`config.mk`:
```
export PLATFORM = asap7
export DESIGN_NAME = timer_dev
export DESIGN_NICKNAME = d
export VERILOG_FILES = /design/src/rtl/timer_dev.sv
export SDC_FILE = /design/constraint.sdc
export NUM_CORES = 1
export LEC_CHECK = 0
export ABC_AREA = 1
export BUFFER_PORTS_ARGS = -buffer_cell BUFx2_ASAP7_75t_R
export CAP_MARGIN = 20
export CORE_MARGIN = 1.2
export CORE_UTILIZATION = 59
export CORNER = BC
export DETAILED_ROUTE_END_ITERATION = 10
export PLACE_DENSITY_LB_ADDON = 0.3
export SETUP_SLACK_MARGIN = 40.0
export SLEW_MARGIN = 20
export SYNTH_ARGS = -nofsm -noshare
export SYNTH_HDL_FRONTEND = slang
export SYNTH_SLANG_ARGS = --single-unit
```
`constraint.sdc`:
```
# times in ps, capacitances in fF
create_clock -name clk -period 240 [get_ports clk]
set_clock_uncertainty 5 [all_clocks]
set_input_delay 48 -clock clk [delete_from_list [all_inputs] [get_ports clk]]
set_output_delay 48 -clock clk [all_outputs]
set_load 1 [all_outputs]
```
`src/rtl/timer_dev.sv`:
```
// rtl/timer_dev.sv - memory-mapped countdown timer with CTRL/PRESET/COUNT registers and level irq
module timer_dev #(
  parameter logic [31:0] BASE = 32'h00007f00
) (
  input  logic        clk,
  input  logic        reset,
  input  logic [31:0] addr,
  input  logic [3:0]  byteen,
  input  logic [31:0] wdata,
  output logic [31:0] rdata,
  output logic        irq
);

  typedef enum logic [1:0] {IDLE, CNT, INT} state_t;

  state_t      state, state_n;
  logic [3:0]  ctrl, ctrl_n;
  logic [31:0] preset, preset_n;
  logic [31:0] count, count_n;
  logic        irq_flag, flag_n;
  logic        sel, wr_en;
  logic [1:0]  off;
  logic        unused_addr_lsb;

  assign sel             = (addr[31:4] == BASE[31:4]);
  assign off             = addr[3:2];
  assign wr_en           = sel && (byteen == 4'b1111);
  assign unused_addr_lsb = ^addr[1:0];

  always_ff @(posedge clk or posedge reset) begin
    if (reset) begin
      state    <= IDLE;
      ctrl     <= '0;
      preset   <= '0;
      count    <= '0;
      irq_flag <= 1'b0;
    end else begin
      state    <= state_n;
      ctrl     <= ctrl_n;
      preset   <= preset_n;
      count    <= count_n;
      irq_flag <= flag_n;
    end
  end

  // FSM works from pre-edge register values; bus writes are applied afterwards so they win.
  always_comb begin
    state_n  = state;
    ctrl_n   = ctrl;
    preset_n = preset;
    count_n  = count;
    flag_n   = irq_flag;
    case (state)
      IDLE: begin
        if (ctrl[0]) begin
          count_n = preset;
          state_n = CNT;
        end
      end
      CNT: begin
        if (!ctrl[0]) begin
          state_n = IDLE;
        end else if (count > 32'd1) begin
          count_n = count - 32'd1;
        end else begin
          count_n = '0;
          flag_n  = 1'b1;
          state_n = INT;
        end
      end
      INT: begin
        state_n = IDLE;
        if (ctrl[2:1] == 2'b01) flag_n = 1'b0;
        else                    ctrl_n[0] = 1'b0;
      end
      default: state_n = IDLE;
    endcase
    if (wr_en && off == 2'd0) begin
      ctrl_n = wdata[3:0];
      flag_n = 1'b0;
    end
    if (wr_en && off == 2'd1) preset_n = wdata;
  end

  always_comb begin
    rdata = '0;
    if (sel) begin
      case (off)
        2'd0:    rdata = {28'd0, ctrl};
        2'd1:    rdata = preset;
        2'd2:    rdata = count;
        default: rdata = '0;
      endcase
    end
  end

  assign irq = irq_flag & ctrl[3];

endmodule

```
==> impl_table.tex, run 1 <==
\begin{tabular}{lr}
\hline
Metric & Value \\
\hline
\multicolumn{2}{l}{\textbf{Floorplanning}} \\
Horizontal extent of the die & 14.47 µm \\
Initial standard-cell utilization of the core & between 60\% and 70\% \\
DIE AREA & $\sim$210 µm² \\
Placement Rows & 44 \\
Top Ports & 103 \\
Vertical die dimension & about 14 µm \\
Total core area & approximately 140 µm² \\
\multicolumn{2}{l}{\textbf{Worst hold path}} \\
Sink of the worst hold path & preset[30]\$\_DFFE\_PP0P\_ \\
Worst Min Path Start & wdata[30] \\
Classification of the worst-slack hold path & in -> reg \\
Instance count along the most critical hold path & 3 \\
\multicolumn{2}{l}{\textbf{Worst setup path}} \\
CP Class & in -> out \\
Count of buffer and inverter cells on the critical path & 3 \\
Cells traversed along the worst timing path & BUFx2, OR4x1, NOR3x1, BUFx6f, AND2x4, OA21x2, BUFx3 \\
Number of logic stages on the critical path including buffering & 7 \\
Largest delay contributor family on the critical path & simple AND/OR/NAND/NOR gates \\
Peak fanout along the critical path & 6 \\
Worst R2R Start & count[13]\$\_DFFE\_PP0P\_ \\
Critical Path Slowest Stage Cell & OR4x1\_ASAP7\_75t\_R \\
Worst reg2reg path endpoint & count[4]\$\_DFFE\_PP0P\_ \\
Arrival @ worst endpoint & around 170 ps \\
Reg-to-reg slack, setup & between 15 and 20 ps \\
Required time of the worst setup path & 187 ps \\
Setup crit end kind & output port \\
CP max stage delay & around 30 ps \\
Logic depth of the worst register-to-register path & 9 \\
Startpoint kind of the worst setup timing path & input port \\
\multicolumn{2}{l}{\textbf{Timing}} \\
Worst relative slew slack & between 50\% and 60\% \\
Final setup violation count & 0 \\
Pins Over Slew Limit & 0 \\
Period utilization & 94.32\% \\
Highest clock rate & between 4 and 5 GHz \\
Least-Margin Pin Slew & roughly 130 ps \\
Unrepaired setup endpoints after global routing & true \\
Setup\_tns & 0 ps \\
Count of endpoints failing hold in the final timing report & 0 \\
Smallest hold slack & 8.728 ps \\
Min Tclk post-route & approximately 230 ps \\
\multicolumn{2}{l}{\textbf{Synthesis}} \\
Number of different library cells in the post-synthesis netlist & 30 \\
Total number of yosys warnings & 1 \\
Post-synthesis instance area & $\sim$86 µm² \\
Commonest register cell after synthesis & DFFASRHQNx1\_ASAP7\_75t\_R \\
Synth Register Bits & between 70 and 80 \\
Post-synthesis async set-or-reset flop share & 100.0\% \\
Portion of the post-synthesis area used by sequential elements & 31.33\% \\
Average footprint of a synthesized cell & about 0.13 µm² \\
Gate Count Post-Synth & around 680 \\
\multicolumn{2}{l}{\textbf{Clocking}} \\
Num CTS Buffers & 9 \\
Clock latency at the later pin of the worst-skew pair & 48 ps \\
Buffers from clock root to sink, at most & 2 \\
Cts hold-fix bufs & 0 \\
Total number of H-tree levels & 3 \\
Count of clock tree sinks & between 70 and 80 \\
Clock input transition at the sequential cells of the worst setup and hold paths & between 15 and 20 ps \\
CTS tree & done \\
Clock tree root driver cell & BUFx4\_ASAP7\_75t\_R \\
\multicolumn{2}{l}{\textbf{Routing}} \\
Highest routing layer actually used & M5 \\
Total length of routed M3 wires & approximately 1.2 mm \\
Drt first pass iters & 4 \\
Routed wl M4 & 264 µm \\
Routed via count divided by cell count & 6.938 \\
Routed M2 length & approximately 660 µm \\
Violation count after the first detailed-route iteration & 121 \\
Detail-routed net length per standard cell & 2.140 µm \\
Remaining number of nets flagged by the antenna check after routing & 0 \\
Final routed wirelength across all metal layers & about 2.2 mm \\
Routed via count & about 7000 \\
Number of remaining DRC errors & 0 \\
\multicolumn{2}{l}{\textbf{Outcome}} \\
Status & completed \\
\multicolumn{2}{l}{\textbf{Cells and area}} \\
Syn-to-layout area delta & 33.58\% \\
Number of antenna cells inserted & 0 \\
Final instance count without filler cells & roughly 1000 \\
Final core utilization & 80.59\% \\
Fraction of final layout cells with drive strength greater than 1 & a little under two fifths \\
Final-stage net count & between 1000 and 1500 \\
\multicolumn{2}{l}{\textbf{Power}} \\
Total Power Consumption & about 650 µW \\
IR Drop Worst-Case VDD & about 0.0024 V \\
Pwr per Cell Area & 5696 nW/µm² \\
Lkg Pwr & around 0.079 µW \\
\multicolumn{2}{l}{\textbf{Global route}} \\
Global-route wire length before repair & 3.316 mm \\
Aggregate global routing overflow & 0 \\
Via count of the first global-routing pass & around 7000 \\
GRT Resource Usage Total & around an eighth \\
Pin count of the biggest net entering global routing & 72 \\
\multicolumn{2}{l}{\textbf{Place}} \\
Final HPWL from detailed placement & 1.394 mm \\
Buffers on Ports & 100 \\
Final weighted congestion in routability-driven placement & around 0.56 \\
Cell total after placement & just over 900 \\
\multicolumn{2}{l}{\textbf{Flow run}} \\
Number of maximum-capacitance violations & 0 \\
\hline
\end{tabular}
==> worst min-delay path, stage by stage <==
cell and delay [ps]:
BUFx2_ASAP7_75t_R 11, NAND3x1_ASAP7_75t_R 10, NAND2x1_ASAP7_75t_R 6
==> cells by family after synthesis <==
kind of cell              after synthesis  synth area share, %
xor gates and xnor gates                7                1.324
AOI/OAI and AO/OA                     169                22.86
buffers and inverters                 128                8.196
other                                   1              0.05091
and+or+nand+nor                       302                36.25
DFF                                    71                31.33
==> sequential cells by signal (all words and copies together) (netlist names) <==
register,cells
irq_flag,1
state,2
ctrl,4
count,32
preset,32
==> cells in the final DEF, fill, tap and decap left out, types with 2 or more instances in the layout <==
cell type and instances:
DFFASRHQNx1_ASAP7_75t_R 71, AOI21x1_ASAP7_75t_R 40, NOR3x1_ASAP7_75t_R 2, AND3x1_ASAP7_75t_R 38
OR4x1_ASAP7_75t_R 4, NAND2x2_ASAP7_75t_R 28, AND4x1_ASAP7_75t_R 3, AND3x4_ASAP7_75t_R 2
INVx2_ASAP7_75t_R 16, BUFx4f_ASAP7_75t_R 3, TIEHIx1_ASAP7_75t_R 71, AO22x1_ASAP7_75t_R 30
XOR2x2_ASAP7_75t_R 5, BUFx6f_ASAP7_75t_R 37, NOR2x1_ASAP7_75t_R 76, OAI22x1_ASAP7_75t_R 3
NOR3x2_ASAP7_75t_R 3, NAND2x1_ASAP7_75t_R 68, BUFx12f_ASAP7_75t_R 5, OA21x2_ASAP7_75t_R 24
BUFx4_ASAP7_75t_R 10, AND2x2_ASAP7_75t_R 13, NOR2x2_ASAP7_75t_R 17, INVx1_ASAP7_75t_R 74
AO21x1_ASAP7_75t_R 11, AND2x4_ASAP7_75t_R 6, OAI21x1_ASAP7_75t_R 58, BUFx2_ASAP7_75t_R 75
NAND3x1_ASAP7_75t_R 39, BUFx8_ASAP7_75t_R 2, BUFx3_ASAP7_75t_R 108
==> synth_stat cells (2+ instances only) <==
cell / number / share of area, %
OR4x1_ASAP7_75t_R: 4 / 0.48
AND2x2_ASAP7_75t_R: 19 / 1.9
BUFx2_ASAP7_75t_R: 27 / 2.3
AOI21x1_ASAP7_75t_R: 40 / 5.4
AND3x1_ASAP7_75t_R: 41 / 4.2
NOR2x2_ASAP7_75t_R: 8 / 1.4
NAND2x2_ASAP7_75t_R: 8 / 1.4
AND4x1_ASAP7_75t_R: 4 / 0.48
NOR2x1_ASAP7_75t_R: 85 / 8.7
OAI21x1_ASAP7_75t_R: 58 / 7.9
INVx2_ASAP7_75t_R: 3 / 0.20
BUFx6f_ASAP7_75t_R: 3 / 0.51
NOR3x1_ASAP7_75t_R: 3 / 0.56
NAND3x1_ASAP7_75t_R: 39 / 7.3
BUFx3_ASAP7_75t_R: 7 / 0.71
INVx1_ASAP7_75t_R: 88 / 4.5
OA21x2_ASAP7_75t_R: 24 / 2.9
OAI22x1_ASAP7_75t_R: 3 / 0.51
AO22x1_ASAP7_75t_R: 31 / 4.7
NAND2x1_ASAP7_75t_R: 88 / 9.0
AO21x1_ASAP7_75t_R: 11 / 1.1
NOR3x2_ASAP7_75t_R: 2 / 0.68
XOR2x2_ASAP7_75t_R: 5 / 0.93
DFFASRHQNx1_ASAP7_75t_R: 71 / 31
==> worst max-delay path by stage <==
| stage | from | end | slack, ps |
|---|---|---|---|
| finish | addr[19] | rdata[1] | 14 |
| global placement | addr[15] | rdata[27] | 5 |
| floorplan | addr[21] | rdata[21] | 28 |
| detailed placement | addr[15] | rdata[26] | 4 |
| global route | addr[19] | rdata[1] | 11 |
| CTS | addr[22] | rdata[1] | 15 |
==> power by group <==
| group | leakage [µW] | switching [µW] | internal (µW) |
|---|---|---|---|
| registers | 0.00704 | 0.0000211 | 238 |
| clock network | 0.00130 | 155 | 165 |
| logic | 0.0708 | 57.7 | 37.4 |
| total | 0.0791 | 213 | 441 |
==> per-layer routing <==
metal / vias to the layer above / GRT usage (%)
M7: - / 0
M6: 0 / 0
M5: 0 / 4.021
M4: 72 / 3.533
M3: 537 / 26.82
M2: 3926 / 24.76
M1: 2680 / -
==> what timing repair did <==
action | CTS | global route
endpoints found under the setup margin | 63 | 65
pin swaps | 50 | 57
cloned | 4 | 1
setup buffers | 61 | 31
resized for setup | 91 | 35
==> metrics by stage <==
step                cell area [µm²]  setup slack (ps)
detailed placement            99.65             3.678
global route                  114.8             10.76
global placement              99.65             5.331
CTS                           110.7             15.37
floorplan                     89.65             28.26
finish                        114.8             13.64
==> area by class of cell <==
cell class / instances / area [µm²]
Inverter: 91 / 4.243
Timing Repair Buffer: 227 / 21.93
Fill cell: 566 / 27.64
Clock buffer: 14 / 1.648
Tie cell: 71 / 3.106
Tap cell: 88 / 2.566
Sequential cell: 71 / 26.91
Multi-Input combinational cell: 478 / 54.37
(Power assumes the default switching activity.)
==> inputs of run 2 (changes only) <==
==> constraint.sdc (replaced) <==
# times in ps, capacitances in fF
create_clock -name clk -period 240 [get_ports clk]
set_clock_uncertainty 5 [all_clocks]
set_input_delay 24 -clock clk [delete_from_list [all_inputs] [get_ports clk]]
set_output_delay 24 -clock clk [all_outputs]
set_load 1 [all_outputs]
==> impl_table.tex, run 2 (same netlist as run 1, synthesis figures left out) <==
\begin{tabular}{lr}
\hline
Metric & Value \\
\hline
\multicolumn{2}{l}{\textbf{Floorplanning}} \\
Horizontal extent of the die & 14.47 µm (unchanged) \\
Initial standard-cell utilization of the core & 60.33\% (unchanged) \\
Top Ports & 103 (unchanged) \\
Vertical die dimension & 14.47 µm (unchanged) \\
DIE AREA & 209.3 µm² (unchanged) \\
Placement Rows & 44 (unchanged) \\
Total core area & 142.4 µm² (unchanged) \\
\multicolumn{2}{l}{\textbf{Power}} \\
Pwr per Cell Area & 5654 nW/µm² (was 5696 nW/µm²) \\
IR Drop Worst-Case VDD & 0.002765 V (was 0.002377 V) \\
Lkg Pwr & 0.07820 µW (was 0.07911 µW) \\
\multicolumn{2}{l}{\textbf{Clocking}} \\
Count of clock tree sinks & 71 (unchanged) \\
Clock tree root driver cell & BUFx4\_ASAP7\_75t\_R (unchanged) \\
CTS tree & done (unchanged) \\
Clock input transition at the sequential cells of the worst setup and hold paths & 19 ps (was 18 ps) \\
Buffers from clock root to sink, at most & 2 (unchanged) \\
Clock latency at the later pin of the worst-skew pair & 49 ps (was 48 ps) \\
Total number of H-tree levels & 3 (unchanged) \\
Num CTS Buffers & 9 (unchanged) \\
\multicolumn{2}{l}{\textbf{Worst setup path}} \\
Reg-to-reg slack, setup & 20 ps (was 18 ps) \\
Logic depth of the worst register-to-register path & 9 (unchanged) \\
Arrival @ worst endpoint & 249 ps (was 173 ps) \\
CP Class & reg -> reg (was in -> out) \\
End of the critical path & count[17]\$\_DFFE\_PP0P\_ (was rdata[1]) \\
Worst reg2reg path endpoint & count[17]\$\_DFFE\_PP0P\_ (was count[4]\$\_DFFE\_PP0P\_) \\
Worst R2R Start & count[10]\$\_DFFE\_PP0P\_ (was count[13]\$\_DFFE\_PP0P\_) \\
Required time of the worst setup path & 269 ps (was 187 ps) \\
Peak fanout along the critical path & 6 (unchanged) \\
Startpoint kind of the worst setup timing path & flop (was input port) \\
CP startpoint & count[10]\$\_DFFE\_PP0P\_ (was addr[19]) \\
Setup crit end kind & flop (was output port) \\
\multicolumn{2}{l}{\textbf{Timing}} \\
Setup\_tns & 0 ps (unchanged) \\
Min Tclk post-route & 220.1 ps (was 226.4 ps) \\
Count of endpoints failing hold in the final timing report & 0 (unchanged) \\
Final setup violation count & 0 (unchanged) \\
Highest clock rate & 4.543 GHz (was 4.418 GHz) \\
Period utilization & 91.71\% (was 94.32\%) \\
Least-Margin Pin Slew & 93.97 ps (was 135.0 ps) \\
Unrepaired setup endpoints after global routing & true (unchanged) \\
Pins Over Slew Limit & 0 (unchanged) \\
Worst relative slew slack & 70.64\% (was 57.82\%) \\
\multicolumn{2}{l}{\textbf{Cells and area}} \\
Fraction of final layout cells with drive strength greater than 1 & 41.94\% (was 37.92\%) \\
Final-stage net count & 1083 (was 1019) \\
Most frequent cells in the layout & BUFx2\_ASAP7\_75t\_R (148), BUFx3\_ASAP7\_75t\_R (122), NOR2x1\_ASAP7\_75t\_R (80) (was BUFx3\_ASAP7\_75t\_R (108), NOR2x1\_ASAP7\_75t\_R (76), BUFx2\_ASAP7\_75t\_R (75)) \\
Number of antenna cells inserted & 0 (unchanged) \\
Final core utilization & 82.09\% (was 80.59\%) \\
Biggest regs & count x32, preset x32, ctrl x4 (unchanged) \\
Syn-to-layout area delta & 36.08\% (was 33.58\%) \\
Most frequent standard cell in the layout excluding fill and tap cells & BUFx2\_ASAP7\_75t\_R (was BUFx3\_ASAP7\_75t\_R) \\
\multicolumn{2}{l}{\textbf{Place}} \\
Buffers on Ports & 100 (unchanged) \\
Final weighted congestion in routability-driven placement & 0.5820 (was 0.5621) \\
Final HPWL from detailed placement & 1.410 mm (was 1.394 mm) \\
\multicolumn{2}{l}{\textbf{Routing}} \\
Final routed wirelength across all metal layers & 2.336 mm (was 2.226 mm) \\
Routed via count & 7714 (was 7215) \\
Remaining number of nets flagged by the antenna check after routing & 0 (unchanged) \\
Drt first pass iters & 4 (unchanged) \\
Detail-routed net length per standard cell & 2.112 µm (was 2.140 µm) \\
Routed via count divided by cell count & 6.975 (was 6.938) \\
Violation count after the first detailed-route iteration & 181 (was 121) \\
Number of remaining DRC errors & 0 (unchanged) \\
\multicolumn{2}{l}{\textbf{Worst hold path}} \\
Classification of the worst-slack hold path & in -> async (was in -> reg) \\
\multicolumn{2}{l}{\textbf{Flow run}} \\
Number of maximum-capacitance violations & 0 (unchanged) \\
\multicolumn{2}{l}{\textbf{Global route}} \\
GRT Resource Usage Total & 12.47\% (was 12.21\%) \\
Aggregate global routing overflow & 0 (unchanged) \\
Via count of the first global-routing pass & 7089 (was 6887) \\
Global-route wire length before repair & 3.401 mm (was 3.316 mm) \\
Pin count of the biggest net entering global routing & 33 (was 72) \\
\multicolumn{2}{l}{\textbf{Outcome}} \\
Status & completed (unchanged) \\
\hline
\end{tabular}
## run 2: timing repair
action	in CTS	in global routing
setup endpoints to repair	62	62
setup buffers	46	49
hold buffers	66	0
pin swaps	22	47
hold endpoints to repair	51	0
resized for setup	47	39
gates cloned	4	1
## run 2: how the worst min path moves through the flow
| stage | cells after the start | endpoint | slack [ps] | from |
|---|---|---|---|---|
| final | 4 | preset[13]$_DFFE_PP0P_ | 2 | reset |
| after global routing | 4 | preset[13]$_DFFE_PP0P_ | 0.7 | reset |
| after CTS | 4 | count[4]$_DFFE_PP0P_ | 3 | reset |
| after detailed placement | 2 | preset[13]$_DFFE_PP0P_ | 31 | reset |
| after global placement | 2 | preset[13]$_DFFE_PP0P_ | 30 | reset |
| after floorplan | 2 | ctrl[0]$_DFFE_PP0P_ | 23 | wdata[0] |
## run 2: layer usage
layer | up-vias | GRT usage, % | wire (µm)
M7 | - | 0 | 5
M6 | 2 | 0 | 0
M5 | 2 | 2.962 | 67
M4 | 82 | 3.908 | 319
M3 | 708 | 27.82 | 1272
M2 | 4110 | 25.53 | 671
M1 | 2810 | - | -
## run 2: per-stage QoR
step / setup WS [ps] / std cells / hold WS, ps / instance area [µm²] / power, µW
finish: 19.90 / 1106 / 2.096 / 116.9 / 661.0
global route: 19.59 / 1106 / 0.7148 / 116.9 / 677.4
CTS: 34.38 / 1056 / 2.577 / 111.3 / 653.5
detailed placement: 19.38 / 924 / 31.49 / 98.78 / 324.7
global placement: 22.04 / 924 / 30.28 / 98.78 / 323.5
floorplan: 32.88 / 748 / 22.64 / 89.10 / 288.0
## run 2: area by class of cell
class | count | area [µm²]
tap | 88 | 2.566
inverter | 91 | 4.403
multi-input combinational | 479 | 53.57
clock buffer | 10 | 1.152
sequential | 71 | 26.91
timing repair buffer | 290 | 24.70
fill | 508 | 25.50
clock inverter | 6 | 0.5103
tie | 71 | 3.106
## run 2: worst max-delay path: stages (launching register included)
cell	delay, ps
DFFASRHQNx1_ASAP7_75t_R	59
NAND2x1_ASAP7_75t_R	25
NOR2x2_ASAP7_75t_R	13
NAND2x2_ASAP7_75t_R	15
NOR2x2_ASAP7_75t_R	12
AOI21x1_ASAP7_75t_R	15
BUFx6f_ASAP7_75t_R	19
BUFx12f_ASAP7_75t_R	15
OAI21x1_ASAP7_75t_R	10
AOI21x1_ASAP7_75t_R	9
## run 2: report_power, final
part,internal (µW),leakage (µW),switching (µW)
Clock,133,0.00129,184
Combinational,44.4,0.0699,62.0
Sequential,238,0.00704,0.0000271
==> inputs of run 3 (changes only) <==
Settings changed: PLACE_DENSITY set to 0.91, PLACE_DENSITY_LB_ADDON 0.3 to not set.
==> impl_table.tex, run 3 (same netlist as run 1, synthesis figures left out) <==
\begin{tabular}{lr}
\hline
Metric & Value \\
\hline
\multicolumn{2}{l}{\textbf{Outcome}} \\
Status & completed (unchanged) \\
\multicolumn{2}{l}{\textbf{Routing}} \\
Detail-routed net length per standard cell & 2.280 µm (was 2.112 µm) \\
Routed via count & 7860 (was 7714) \\
Routed via count divided by cell count & 7.198 (was 6.975) \\
Final routed wirelength across all metal layers & 2.490 mm (was 2.336 mm) \\
Remaining number of nets flagged by the antenna check after routing & 0 (unchanged) \\
Drt first pass iters & 4 (unchanged) \\
Violation count after the first detailed-route iteration & 153 (was 181) \\
Number of remaining DRC errors & 0 (unchanged) \\
\multicolumn{2}{l}{\textbf{Timing}} \\
Worst relative slew slack & 73.89\% (was 70.64\%) \\
Final setup violation count & 0 (unchanged) \\
Min Tclk post-route & 216.2 ps (was 220.1 ps) \\
Least-Margin Pin Slew & 83.57 ps (was 93.97 ps) \\
Highest clock rate & 4.625 GHz (was 4.543 GHz) \\
Count of endpoints failing hold in the final timing report & 0 (unchanged) \\
Pins Over Slew Limit & 0 (unchanged) \\
Setup\_tns & 0 ps (unchanged) \\
Unrepaired setup endpoints after global routing & true (unchanged) \\
Period utilization & 90.09\% (was 91.71\%) \\
\multicolumn{2}{l}{\textbf{Clocking}} \\
Buffers from clock root to sink, at most & 2 (unchanged) \\
Clock input transition at the sequential cells of the worst setup and hold paths & 18 ps (was 19 ps) \\
CTS tree & done (unchanged) \\
Count of clock tree sinks & 71 (unchanged) \\
Num CTS Buffers & 9 (unchanged) \\
Clock latency at the later pin of the worst-skew pair & 50 ps (was 49 ps) \\
Total number of H-tree levels & 3 (unchanged) \\
Clock tree root driver cell & BUFx4\_ASAP7\_75t\_R (unchanged) \\
\multicolumn{2}{l}{\textbf{Worst setup path}} \\
Startpoint kind of the worst setup timing path & flop (unchanged) \\
Peak fanout along the critical path & 8 (was 6) \\
CP max stage delay & 48 ps (was 59 ps) \\
Cells traversed along the worst timing path & BUFx3, NAND2x1, NOR2x2, NAND2x2, NOR2x2, AOI21x1, BUFx6f, OAI21x1, AOI21x1 (was NAND2x1, NOR2x2, NAND2x2, NOR2x2, AOI21x1, BUFx6f, BUFx12f, OAI21x1, AOI21x1) \\
Required time of the worst setup path & 270 ps (was 269 ps) \\
Setup crit end kind & flop (unchanged) \\
Critical Path Slowest Stage Cell & DFFASRHQNx1\_ASAP7\_75t\_R (unchanged) \\
Arrival @ worst endpoint & 246 ps (was 249 ps) \\
CP Class & reg -> reg (unchanged) \\
\multicolumn{2}{l}{\textbf{Global route}} \\
Aggregate global routing overflow & 0 (unchanged) \\
GRT Resource Usage Total & 11.84\% (was 12.47\%) \\
Via count of the first global-routing pass & 6856 (was 7089) \\
Pin count of the biggest net entering global routing & 54 (was 33) \\
Global-route wire length before repair & 3.226 mm (was 3.401 mm) \\
\multicolumn{2}{l}{\textbf{Floorplanning}} \\
Vertical die dimension & 14.47 µm (unchanged) \\
Top Ports & 103 (unchanged) \\
DIE AREA & 209.3 µm² (unchanged) \\
Initial standard-cell utilization of the core & 60.33\% (unchanged) \\
Placement Rows & 44 (unchanged) \\
Total core area & 142.4 µm² (unchanged) \\
Horizontal extent of the die & 14.47 µm (unchanged) \\
\multicolumn{2}{l}{\textbf{Cells and area}} \\
Total of fill cells in the finished design & 498 (was 508) \\
Fraction of final layout cells with drive strength greater than 1 & 39.84\% (was 41.94\%) \\
Syn-to-layout area delta & 33.36\% (was 36.08\%) \\
Finished layout cell area & 114.6 µm² (was 116.9 µm²) \\
Most frequent cells in the layout & BUFx2\_ASAP7\_75t\_R (150), BUFx3\_ASAP7\_75t\_R (112), NAND2x1\_ASAP7\_75t\_R (82) (was BUFx2\_ASAP7\_75t\_R (148), BUFx3\_ASAP7\_75t\_R (122), NOR2x1\_ASAP7\_75t\_R (80)) \\
Most frequent standard cell in the layout excluding fill and tap cells & BUFx2\_ASAP7\_75t\_R (unchanged) \\
Biggest regs & count x32, preset x32, ctrl x4 (unchanged) \\
Final-stage net count & 1070 (was 1083) \\
Number of antenna cells inserted & 0 (unchanged) \\
\multicolumn{2}{l}{\textbf{Place}} \\
Final weighted congestion in routability-driven placement & 0.5772 (was 0.5820) \\
Final HPWL from detailed placement & 1.305 mm (was 1.410 mm) \\
Buffers on Ports & 100 (unchanged) \\
Cell area reported after detailed placement & 98.20 µm² (was 98.78 µm²) \\
\multicolumn{2}{l}{\textbf{Flow run}} \\
Number of maximum-capacitance violations & 0 (unchanged) \\
\multicolumn{2}{l}{\textbf{Power}} \\
IR Drop Worst-Case VDD & 0.002748 V (was 0.002765 V) \\
Lkg Pwr & 0.07502 µW (was 0.07820 µW) \\
Pwr per Cell Area & 5969 nW/µm² (was 5654 nW/µm²) \\
\multicolumn{2}{l}{\textbf{Worst hold path}} \\
Classification of the worst-slack hold path & in -> async (unchanged) \\
\hline
\end{tabular}
-- run 3: changes by cell type in the layout (fill, tap and decap cells not counted), moves of 3 or more --
cell,before,now
NAND2x2_ASAP7_75t_R,21,14
BUFx12f_ASAP7_75t_R,3,0
NAND2x1_ASAP7_75t_R,75,82
BUFx8_ASAP7_75t_R,0,3
INVx4_ASAP7_75t_R,4,0
INVx1_ASAP7_75t_R,68,71
BUFx3_ASAP7_75t_R,122,112
-- run 3: path summary, 6_finish.rpt --
path / startpoint / endpoint / slack [ps] / cells after the start
setup / recovery: count[11]$_DFFE_PP0P_ / count[8]$_DFFE_PP0P_ / 24 / 9
hold / removal: reset / preset[13]$_DFFE_PP0P_ / 3 / 4
setup reg to reg: count[11]$_DFFE_PP0P_ / count[8]$_DFFE_PP0P_ / 24 / 9
hold reg to reg: count[31]$_DFFE_PP0P_ / count[31]$_DFFE_PP0P_ / 39 / 1
max in group asynchronous: reset / state[0]$_DFFE_PP0P_ / 161 / 5
min in group clk: wdata[5] / preset[5]$_DFFE_PP0P_ / 7 / 5
-- run 3: through the flow --
stage	power (µW)	setup WS, ps	utilization, %	cells	hold slack [ps]
2_1_floorplan	288.0	32.88	-	748	22.64
3_3_place_gp	321.4	22.99	68.95	916	31.40
3_5_place_dp	322.2	19.58	68.95	916	32.18
4_1_cts	673.3	34.90	77.08	1044	4.608
5_1_grt	700.1	20.44	80.46	1092	1.425
6_report	683.9	23.79	80.46	1092	2.708
-- run 3: repair_timing --
action	CTS	global route
setup buffers	44	48
pin swaps	44	21
resized for setup	27	30
cloned	2	0
setup endpoints to repair	62	63
hold endpoints to repair	54	0
hold buffers	67	0
-- run 3: cell type report --
class / instances / area [µm²] / area share (%)
repair buffers: 278 / 23.07 / 20.13
clock inverters: 2 / 0.1458 / 0.1272
inverters: 91 / 4.301 / 3.754
tie cells: 71 / 3.106 / 2.710
well taps: 88 / 2.566 / 2.239
multi-input cells: 478 / 52.81 / 46.09
flip-flops and latches: 71 / 26.91 / 23.49
clock buffers: 13 / 1.677 / 1.463
-- run 3: where the power goes --
group          switching [µW]  total, µW  internal [µW]  leakage [µW]
registers           0.0000270        238            238       0.00704
clock network             164        341            177       0.00147
logic                    61.9        105           43.0        0.0665
-- run 3: per-layer routing --
layer	wire, µm	global-route usage, %	part of all wire, %
M3	1325	25.17	53
M5	102	4.158	4.1
M2	679	24.58	27
M6	0	0	0
M4	382	3.645	15
M7	0	0	0
-- run 3: worst max-delay path: cells and delay by family, from the launching register on --
family,cells,cell delay (ps)
buffers and inverters,2,45
AO/OA/AOI/OAI,3,46
AND/OR/NAND/NOR,4,52
flip-flops,1,48
